$ cat src/rtl/mem_access_stage.sv
// MEM stage: drives the data bus with a req/ready handshake, stalls the
// upstream pipeline while an access is outstanding, and fills MEM/WB.
module mem_access_stage #(
  parameter int TIMEOUT_CYCLES = 255
) (
  input  logic        clk,
  input  logic        rst_n,
  input  logic        MemtoReg_mem,
  input  logic        RegWrite_mem,
  input  logic        MemWrite_mem,
  input  logic [31:0] ALUResult_mem,
  input  logic [31:0] MemWriteData_mem,
  input  logic [4:0]  rdAddr_mem,
  output logic        dmem_req,
  output logic        dmem_we,
  output logic [31:0] dmem_addr,
  output logic [31:0] dmem_wdata,
  input  logic        dmem_ready,
  input  logic [31:0] dmem_rdata,
  output logic        stall_mem,
  output logic        RegWrite_wb,
  output logic [4:0]  rdAddr_wb,
  output logic [31:0] WBData_wb,
  output logic        bus_err
);

  localparam int CW = $clog2(TIMEOUT_CYCLES) + 1;
  localparam logic [CW-1:0] LAST = CW'(TIMEOUT_CYCLES - 1);

  typedef enum logic [1:0] {
    IDLE,
    REQ,
    DONE
  } state_t;

  state_t state, state_nx;

  logic [CW-1:0] cnt, cnt_nx;
  logic [31:0]   rdata_q, rdata_nx;
  logic          req_nx, we_nx, err_nx;
  logic [31:0]   addr_nx, wdata_nx;
  logic          rw_nx;
  logic [4:0]    rd_nx;
  logic [31:0]   wb_nx;
  logic          access;
  logic          is_load;

  assign access  = MemtoReg_mem | MemWrite_mem;
  assign is_load = MemtoReg_mem & ~MemWrite_mem;

  always_comb begin
    state_nx  = state;
    cnt_nx    = cnt;
    rdata_nx  = rdata_q;
    req_nx    = dmem_req;
    we_nx     = dmem_we;
    addr_nx   = dmem_addr;
    wdata_nx  = dmem_wdata;
    err_nx    = bus_err;
    rw_nx     = RegWrite_wb;
    rd_nx     = rdAddr_wb;
    wb_nx     = WBData_wb;
    stall_mem = 1'b0;
    unique case (state)
      IDLE: begin
        if (access) begin
          stall_mem = 1'b1;
          rw_nx     = 1'b0;
          addr_nx   = ALUResult_mem;
          wdata_nx  = MemWriteData_mem;
          we_nx     = MemWrite_mem;
          req_nx    = 1'b1;
          cnt_nx    = '0;
          state_nx  = REQ;
        end else begin
          rw_nx = RegWrite_mem;
          rd_nx = rdAddr_mem;
          wb_nx = ALUResult_mem;
        end
      end
      REQ: begin
        stall_mem = 1'b1;
        rw_nx     = 1'b0;
        if (dmem_ready) begin
          rdata_nx = dmem_rdata;
          req_nx   = 1'b0;
          state_nx = DONE;
        end else if (cnt == LAST) begin
          rdata_nx = '0;
          req_nx   = 1'b0;
          err_nx   = 1'b1;
          state_nx = DONE;
        end else begin
          cnt_nx = cnt + CW'(1);
        end
      end
      DONE: begin
        rw_nx    = RegWrite_mem;
        rd_nx    = rdAddr_mem;
        wb_nx    = is_load ? rdata_q : ALUResult_mem;
        state_nx = IDLE;
      end
      default: state_nx = IDLE;
    endcase
    // Upstream must never freeze while reset is asserted.
    if (!rst_n) stall_mem = 1'b0;
  end

  always_ff @(posedge clk) begin
    if (!rst_n) begin
      state       <= IDLE;
      cnt         <= '0;
      rdata_q     <= '0;
      dmem_req    <= 1'b0;
      dmem_we     <= 1'b0;
      dmem_addr   <= '0;
      dmem_wdata  <= '0;
      bus_err     <= 1'b0;
      RegWrite_wb <= 1'b0;
      rdAddr_wb   <= '0;
      WBData_wb   <= '0;
    end else begin
      state       <= state_nx;
      cnt         <= cnt_nx;
      rdata_q     <= rdata_nx;
      dmem_req    <= req_nx;
      dmem_we     <= we_nx;
      dmem_addr   <= addr_nx;
      dmem_wdata  <= wdata_nx;
      bus_err     <= err_nx;
      RegWrite_wb <= rw_nx;
      rdAddr_wb   <= rd_nx;
      WBData_wb   <= wb_nx;
    end
  end

endmodule

$ cat config.mk
export PLATFORM = asap7
export DESIGN_NAME = mem_access_stage
export DESIGN_NICKNAME = d
export VERILOG_FILES = /design/src/rtl/mem_access_stage.sv
export SDC_FILE = /design/constraint.sdc
export NUM_CORES = 1
export LEC_CHECK = 0
export ABC_AREA = 1
export BUFFER_PORTS_ARGS = -buffer_cell BUFx4_ASAP7_75t_R
export CORE_MARGIN = 1
export CORE_UTILIZATION = 30
export CORNER = TC
export CTS_CLUSTER_SIZE = 40
export DETAILED_ROUTE_END_ITERATION = 10
export SYNTH_ARGS = -nofsm -noshare
export SYNTH_HDL_FRONTEND = slang
export SYNTH_SLANG_ARGS = --single-unit
$ cat constraint.sdc
# times in ps, capacitances in fF
create_clock -name clk -period 668 [get_ports clk]
set_input_delay 100.2 -clock clk [delete_from_list [all_inputs] [get_ports clk]]
set_output_delay 100.2 -clock clk [all_outputs]
set_load 0.5 [all_outputs]
==> impl_metrics.json, run 1 <==
{
  "power_mw": 0.811,
  "clock_latency_ps": 86,
  "yosysMostFrequentCell": "OA21x2",
  "synth_fa_ha_area_share_pct": 0,
  "slew_headroom_pct": 27.4,
  "yosys_most_used_dff": "DFFHQNx1",
  "finalNonFillerCells": 1093,
  "drive_above_1_share_pct": 49.8,
  "grt_usage_pct": 7.24,
  "p_int_mw": 0.601,
  "ios": 213,
  "syn-cell-area_um2": 97.8,
  "tightestPinTransition_ps": 232,
  "grt_pass1_vias": 6780,
  "syn_to_final_growth_pct": 29.1,
  "drcViolationCount": 0,
  "wl_m4_um": 158,
  "grt-ovfl-total": 0,
  "crit_chain": "INVx4 > NAND2x2 > INVx2 > OA21x2 > BUFx4",
  "place_ws_ps": 274,
  "grt_max_degree": 66,
  "clk_path_buf_depth": 2,
  "synth_compound_area_share_pct": 34.9,
  "avgSynthCellArea_um2": 0.128,
  "drt_iter0_markers": 147,
  "synth_comb_area_leader": "compound AO/OA/AOI/OAI gates",
  "yosysTopAreaCell": "DFFHQNx1",
  "synth_warnings": 1,
  "cts.sinks": 148,
  "htreeDepth": 4,
  "hpwl_mm": 1.76,
  "rrSetupSlack_ps": 294,
  "cp_max_fo": 40,
  "finalWirelength_mm": 2.43,
  "via_per_inst": 6.57,
  "whs_endpoint": "dmem_wdata[11]",
  "powerDensity_nw_per_um2": 6420,
  "slew_violations": 0,
  "firstDrtPassIters": 5,
  "cp_slowest_stage_delay_ps": 80,
  "ir_drop_mv": 2.13,
  "critPathLaunchType": "register",
  "ys_seq_area_share_pct": 44.1,
  "crit_family": "buffers and inverters",
  "grt_setup_unrepaired": "no",
  "m2_length_mm": 1.02,
  "ys_types": 25,
  "p_clk_share_pct": 38.2,
  "die_width_um": 20.1,
  "hp-class": "in2reg",
  "timing.fmax_mhz": 2160,
  "synthArstFlopShare_pct": 0,
  "syn_inst": 767,
  "critical_path_class": "reg2out",
  "cp_data_required_time_ps": 568,
  "ys_ff_latch": 148,
  "timing.hold.ws_ps": 42.5,
  "period_share_pct": 69.4,
  "design.die.area_um2": 402,
  "m3_length_mm": 1.03,
  "stdcell_area_um2": 126,
  "post-route-min-period_ps": 463,
  "fin_tns_setup_ps": 0,
  "antenna_cells": 0,
  "die_h_um": 20.1,
  "synthTopCellsByCount": "OA21x2 (209), DFFHQNx1 (148), INVx1 (117)",
  "place_area_um2": 120,
  "setup_ws_ps": 205,
  "p_leak_nw": 118,
  "grt_pass1_wl_mm": 3.67,
  "routedWlPerCell_um": 2.23,
  "synth_top_cell_area_share_pct": 44.1,
  "ctsResizeCount": 0,
  "drv_cap": 0,
  "p_switching_mw": 0.210,
  "endpoint_kind": "output pin",
  "cts_setup_buffers": 0,
  "row_count": 66,
  "r2r_cells": 6,
  "comb_power_share_pct": 23.1,
  "start_util_pct": 30.5,
  "synth-xor-area-share_pct": 0.164,
  "rr_startpoint": "state[0]",
  "clock-root-buffer": "BUFx4",
  "vias": 7184,
  "r2r_end": "rdata_q[4]",
  "worst-path-stages": 5,
  "place.gp.congestion": 0.557,
  "cts_hold_buf": 0,
  "status": "complete, no violations",
  "yosys.area_share.simple_pct": 10.7,
  "path_clk_slew_ps": 19,
  "cts_tree": "built",
  "ys_top_cells_by_area": "DFFHQNx1 (44%), OA21x2 (22%), AOI21x1 (9.3%)",
  "critPathArrivalTime_ps": 363,
  "core-area_um2": 320,
  "holdPathStages": 2,
  "cp_num_buf_inv": 3,
  "post-route-util_pct": 39.4,
  "nNetsFinal": 1055,
  "cts_made_buffers": 17,
  "finalHoldViolations": 0,
  "p_seq_share_pct": 38.7,
  "hp-start": "MemWriteData_mem[11]",
  "io_buffers": 212,
  "numPlacedInstances": 1061,
  "finalClockSkew_ps": 7.10,
  "cpMaxStageDelayCell": "INVx2",
  "synth_nets": 874,
  "final_antenna_net_count": 0,
  "setup_violations": 0,
  "swShare_pct": 25.9
}
worst reg2reg max path, stage by stage (launching register included):
cell and delay, ps:
DFFHQNx1 68, INVx4 18, NAND2x2 24, INVx2 89, BUFx3 91, AND3x1 49, OA21x2 22
power by group through the flow:
stage / sequential (mW) / clock (mW) / combinational (mW)
2_1_floorplan: 0.321 / 0 / 0.122
3_3_place_gp: 0.322 / 0 / 0.189
3_5_place_dp: 0.322 / 0 / 0.189
4_1_cts: 0.314 / 0.312 / 0.190
5_1_grt: 0.314 / 0.320 / 0.197
6_report: 0.314 / 0.310 / 0.187
sequential cells by signal, summed over array words and instances, names as in the netlist:
name,flops
rdAddr_wb,5
bus_err,1
cnt,9
rdata_q,32
RegWrite_wb,1
dmem_wdata,32
state,2
dmem_addr,32
dmem_we,1
dmem_req,1
WBData_wb,32
worst max-delay path by stage:
| stage | endpoint | slack, ps | from |
|---|---|---|---|
| floorplan | stall_mem | 341 | MemWrite_mem |
| CTS | stall_mem | 201 | state[0] |
| detailed placement | WBData_wb[5] | 274 | MemWrite_mem |
| finish | stall_mem | 205 | state[0] |
| global route | stall_mem | 186 | state[0] |
| global placement | WBData_wb[5] | 276 | MemWrite_mem |
per-layer routing:
| layer | vias to the layer above | global-route usage [%] |
|---|---|---|
| M1 | 2864 | - |
| M2 | 3805 | 16.4 |
| M3 | 342 | 12.6 |
| M4 | 167 | 2.43 |
| M5 | 4 | 4.51 |
| M6 | 2 | 0 |
| M7 | - | 0 |
final cells by class:
type / count / area, um^2
well taps: 132 / 3.85
clock buffers: 24 / 5.83
flip-flops and latches: 148 / 43.2
inverters: 121 / 5.39
clock inverters: 8 / 0.991
multi-input cells: 440 / 44.7
repair buffers: 220 / 22.4
fillers: 1593 / 194
cell families after synthesis:
| kind of cell | after synthesis |
|---|---|
| xor gates and xnor gates | 1 |
| DFF | 148 |
| and+or+nand+nor | 113 |
| AOI/OAI and AO/OA | 326 |
| buffers and inverters | 179 |
cells in the final DEF (no fill, tap or decap), drive strengths merged:
cell type  count
AO21          33
XOR2           1
NOR3           1
DFFHQN       148
OA21         209
OAI21          5
NAND2         48
BUF          244
AOI221         1
AOI21         78
OR3            1
AND2           4
NOR2          22
INV          128
AND3          36
OR4            1
CKINVDC        1
Power figures use the tool's default switching activity.
==> run 2: changes to the inputs <==
Settings changed: ABC_AREA 1 to 0.
Clock period 668 ps to 370 ps, I/O delays scaled along.
==> impl_metrics.json, run 2 <==
{
  "slew_violations": 0,
  "finalClockSkew_ps": 12.9,
  "cts.sinks": 148,
  "firstDrtPassIters": 4,
  "finalHoldViolations": 0,
  "tightestPinTransition_ps": 149,
  "ios": 213,
  "place_area_um2": 113,
  "grt_pass1_vias": 6565,
  "ys_top_cells_by_area": "DFFHQNx1 (48%), OA211x2 (14%), AO21x1 (7.4%)",
  "stdcell_area_um2": 123,
  "synth_compound_area_share_pct": 27.2,
  "synthTopCellsByCount": "INVx1 (150), DFFHQNx1 (148), OA211x2 (107)",
  "place.gp.congestion": 0.529,
  "ctsResizeCount": 0,
  "syn-cell-area_um2": 90.4,
  "grt_max_degree": 73,
  "routedWlPerCell_um": 2.10,
  "drcViolationCount": 0,
  "drive_above_1_share_pct": 50.7,
  "core-area_um2": 294,
  "synth_nets": 824,
  "status": "complete, no violations",
  "die_width_um": 19.4,
  "final_common_cell": "BUFx4",
  "grt_pass1_wl_mm": 3.42,
  "post-route-min-period_ps": 320,
  "period_share_pct": 86.4,
  "cp_max_fo": 39,
  "design.die.area_um2": 375,
  "grt-ovfl-total": 0,
  "ir_drop_mv": 3.08,
  "start_util_pct": 30.8,
  "final_cell_mix": "BUFx4 (213), INVx1 (150), DFFHQNx1 (148)",
  "endpoint_kind": "register",
  "cp_data_required_time_ps": 439,
  "r2r_cells": 5,
  "vias": 7016,
  "yosysMostFrequentCell": "INVx1",
  "clock_latency_ps": 91,
  "synthArstFlopShare_pct": 0,
  "yosys_most_used_dff": "DFFHQNx1",
  "synth-xor-area-share_pct": 0,
  "synth_comb_area_leader": "compound AO/OA/AOI/OAI gates",
  "critical_path_class": "reg2reg",
  "fin_tns_setup_ps": 0,
  "clock-root-buffer": "BUFx4",
  "synth_warnings": 1,
  "htreeDepth": 4,
  "setup_violations": 0,
  "syn_to_final_growth_pct": 35.7,
  "die_h_um": 19.4,
  "hp-class": "in2reg",
  "grt_setup_unrepaired": "no",
  "cts_setup_buffers": 0,
  "path_clk_slew_ps": 18,
  "cts_made_buffers": 17,
  "syn_inst": 717,
  "row_count": 63,
  "holdPathStages": 2,
  "cts_tree": "built",
  "synth_top_cell_area_share_pct": 47.7,
  "timing.fmax_mhz": 3130,
  "powerDensity_nw_per_um2": 10800,
  "hpwl_mm": 1.57,
  "drt_iter0_markers": 170,
  "critPathLaunchType": "register",
  "finalWirelength_mm": 2.27,
  "p_leak_nw": 114,
  "drv_cap": 0,
  "ys_types": 24,
  "via_per_inst": 6.47,
  "nNetsFinal": 1052,
  "synth_fa_ha_area_share_pct": 0,
  "yosysTopAreaCell": "DFFHQNx1",
  "critPathArrivalTime_ps": 389,
  "power_mw": 1.33,
  "avgSynthCellArea_um2": 0.126,
  "antenna_cells": 0,
  "io_buffers": 212,
  "ys_ff_latch": 148,
  "ys_seq_area_share_pct": 47.7,
  "slew_headroom_pct": 53.4,
  "yosys.area_share.simple_pct": 13.0,
  "clk_path_buf_depth": 2,
  "final_antenna_net_count": 0,
  "timing.hold.ws_ps": 2.80,
  "grt_usage_pct": 7.36
}
==> run 2: changes by cell type in the layout (fill, tap and decap cells not counted), sizes merged, moves of 43 or more <==
| cell | change |
|---|---|
| NAND2 | -45 |
| OA21 | -206 |
| AO21 | +43 |
| AOI21 | -78 |
| BUF | +44 |
| OR2 | +69 |
| OA211 | +107 |
==> run 2: area by class of cell <==
type | instances | area (um^2)
fill | 1468 | 171
inverter | 150 | 6.56
clock buffer | 21 | 4.75
multi-input combinational | 361 | 36.4
tap | 126 | 3.67
sequential | 148 | 43.2
clock inverter | 11 | 2.06
timing repair buffer | 267 | 26.1
==> run 2: cell families (layout without fill, tap and decap cells) <==
logic type	after synthesis	count (layout)
AOI/OAI and AO/OA	229	229
buffers and inverters	208	449
DFF	148	148
and+or+nand+nor	132	132
==> run 2: path summary, 6_finish.rpt <==
check / startpoint / to / slack, ps
max: state[1] / WBData_wb[27] / 50
min: MemWriteData_mem[6] / dmem_wdata[6] / 3
max reg2reg: state[1] / WBData_wb[27] / 50
min reg2reg: cnt[7] / cnt[7] / 67
==> run 2: repair_timing <==
action	in CTS	in global routing
hold buffers	32	11
setup endpoints to repair	0	0
endpoints found under the hold margin	32	11
==> run 2: where the power goes <==
group          switching, mW  internal [mW]  total (mW)
sequential            0.0134          0.530       0.543
combinational          0.101          0.170       0.272
clock                  0.221          0.293       0.513
==> run 2: through the flow <==
stage	setup slack [ps]	utilization [%]	std cells
5_1_grt	37.8	41.7	1084
4_1_cts	66.7	41.5	1073
2_1_floorplan	99.2	-	717
3_5_place_dp	67.9	38.4	1009
3_3_place_gp	67.1	38.4	1009
6_report	50.3	41.7	1084
==> run 2: critical path, cell delays in order (launching register included) <==
cell      delay, ps
DFFHQNx1         78
OAI21x1          22
BUFx3            49
NAND2x1          25
BUFx3            51
OA211x2          44
==> run 2: routing by layer <==
layer / wire [um] / GRT usage (%) / vias to the layer above / share of wire [%]
M7: 0 / 0 / - / 0
M6: 0 / 0 / 0 / 0
M5: 124 / 2.86 / 0 / 5.5
M4: 210 / 3.16 / 136 / 9.2
M3: 1070 / 14.3 / 385 / 47
M2: 867 / 15.7 / 3639 / 38
M1: - / - / 2856 / -
==> run 3: changes to the inputs <==
Settings changed: CTS_BUF_LIST from default to BUFx4_ASAP7_75t_R, PLACE_DENSITY from default to 0.58.
==> impl_metrics.json, run 3 (synthesis results as in run 2) <==
{
  "timing.fmax_mhz": 3320,
  "cp_data_required_time_ps": 315,
  "final_common_cell": "BUFx4",
  "drive_above_1_share_pct": 49.4,
  "drcViolationCount": 0,
  "core-area_um2": 294,
  "cts_tree": "built",
  "p_int_mw": 0.795,
  "cp_num_buf_inv": 2,
  "final_antenna_net_count": 0,
  "slew_headroom_pct": 57.4,
  "cp_max_fo": 5,
  "clock-root-buffer": "BUFx4",
  "finalNonFillerCells": 1058,
  "p_seq_share_pct": 49.8,
  "path_clk_slew_ps": 25,
  "cp_slowest_stage_delay_ps": 66,
  "design.die.area_um2": 375,
  "setup_ws_ps": 69.1,
  "finalHoldViolations": 0,
  "cpMaxStageDelayCell": "DFFHQNx1",
  "rrSetupSlack_ps": 72,
  "io_buffers": 212,
  "ctsResizeCount": 0,
  "p_leak_nw": 107,
  "hpwl_mm": 1.57,
  "nNetsFinal": 1027,
  "rr_startpoint": "state[1]",
  "grt_max_degree": 67,
  "critPathLaunchType": "register",
  "finalClockSkew_ps": 4.93,
  "via_per_inst": 6.58,
  "holdPathStages": 2,
  "crit_chain": "INVx1 > OR3x1 > AND3x1 > BUFx4",
  "swShare_pct": 26.6,
  "finalWirelength_mm": 2.29,
  "antenna_cells": 0,
  "grt_usage_pct": 7.28,
  "routed.top_layer": "M5",
  "wl_m4_um": 230,
  "m2_length_um": 888,
  "clock_latency_ps": 75,
  "final_cell_mix": "BUFx4 (231), INVx1 (150), DFFHQNx1 (148)",
  "grt-ovfl-total": 0,
  "clk_path_buf_depth": 2,
  "m3_length_mm": 1.02,
  "slew_violations": 0,
  "r2r_cells": 6,
  "grt_setup_unrepaired": "no",
  "cts.sinks": 148,
  "powerDensity_nw_per_um2": 9270,
  "period_share_pct": 81.3,
  "ios": 213,
  "post-route-util_pct": 39.7,
  "place.gp.congestion": 0.530,
  "p_switching_mw": 0.288,
  "die_width_um": 19.4,
  "place_ws_ps": 70.6,
  "setup_violations": 0,
  "comb_power_share_pct": 24.6,
  "die_h_um": 19.4,
  "grt_pass1_wl_mm": 3.37,
  "vias": 6959,
  "row_count": 63,
  "routedWlPerCell_um": 2.16,
  "r2r_end": "cnt[7]",
  "critical_path_class": "reg2out",
  "power_mw": 1.08,
  "syn_to_final_growth_pct": 29.2,
  "critPathArrivalTime_ps": 245,
  "drt_iter0_markers": 177,
  "ir_drop_mv": 2.27,
  "start_util_pct": 30.8,
  "firstDrtPassIters": 4,
  "p_clk_share_pct": 25.6,
  "crit_family": "flip-flops",
  "hp-class": "in2reg",
  "status": "complete, no violations",
  "n_fill_cell": 1454,
  "hp-start": "dmem_rdata[13]",
  "grt_pass1_vias": 6312,
  "cts_made_buffers": 17,
  "endpoint_kind": "output pin",
  "numPlacedInstances": 1008,
  "post-route-min-period_ps": 301,
  "fin_tns_setup_ps": 0,
  "drv_cap": 0,
  "tightestPinTransition_ps": 136,
  "whs_endpoint": "rdata_q[13]",
  "htreeDepth": 4
}
run 3: cell count changes in the layout (fill, tap and decap cells not counted):
cell,previous run,this run
BUFx3,7,6
BUFx24,3,0
INVx4,0,2
BUFx10,16,0
INVx5,4,1
INVx3,1,2
CKINVDCx6p67,2,0
BUFx4,213,231
CKINVDCx5p33,2,0
BUFx2,44,19
INVx6,2,0
INVx2,0,7
run 3: layer usage:
metal  vias to the layer above  GRT usage (%)
M7                           -              0
M6                           0              0
M5                           0           3.03
M4                         142           3.91
M3                         390           13.5
M2                        3622           15.6
M1                        2805              -
run 3: worst max path at each step:
stage | to | start | cells past startpoint
2_1_floorplan | WBData_wb[10] | state[0] | 7
3_3_place_gp | cnt[7] | state[1] | 6
3_5_place_dp | cnt[8] | state[1] | 6
4_1_cts | stall_mem | state[0] | 4
5_1_grt | stall_mem | state[0] | 4
6_report | stall_mem | state[0] | 4
run 3: worst register-to-register path, delay by kind of cell (launching register included):
family	cells	stage delay (ps)
compound gates	3	120
flops	1	79
simple gates	2	53
buf+inv	1	33
run 3: power by group through the flow:
stage / logic (mW) / registers [mW] / clock network, mW
2_1_floorplan: 0.161 / 0.558 / 0
3_3_place_gp: 0.265 / 0.559 / 0
3_5_place_dp: 0.266 / 0.559 / 0
4_1_cts: 0.267 / 0.540 / 0.283
5_1_grt: 0.282 / 0.541 / 0.296
6_report: 0.267 / 0.539 / 0.277
run 3: stage by stage:
stage,hold WS [ps],instance area [um^2]
after floorplan,62.5,90.4
after global placement,67.2,113
after detailed placement,66.8,113
after CTS,1.09,115
after global routing,0.00120,117
final,5.03,117
run 3: repair_timing:
action | CTS | global route
setup buffers | 0 | 0
hold buffers | 0 | 19
endpoints found under the hold margin | 0 | 19
run 3: area by class of cell:
type | instances | area [um^2] | share of cell area, %
clock buffers | 19 | 1.94 | 1.66
clock inverters | 12 | 0.831 | 0.712
multi-input cells | 361 | 36.4 | 31.1
inverters | 150 | 6.56 | 5.62
flip-flops and latches | 148 | 43.2 | 36.9
repair buffers | 242 | 24.3 | 20.8
well taps | 126 | 3.67 | 3.15
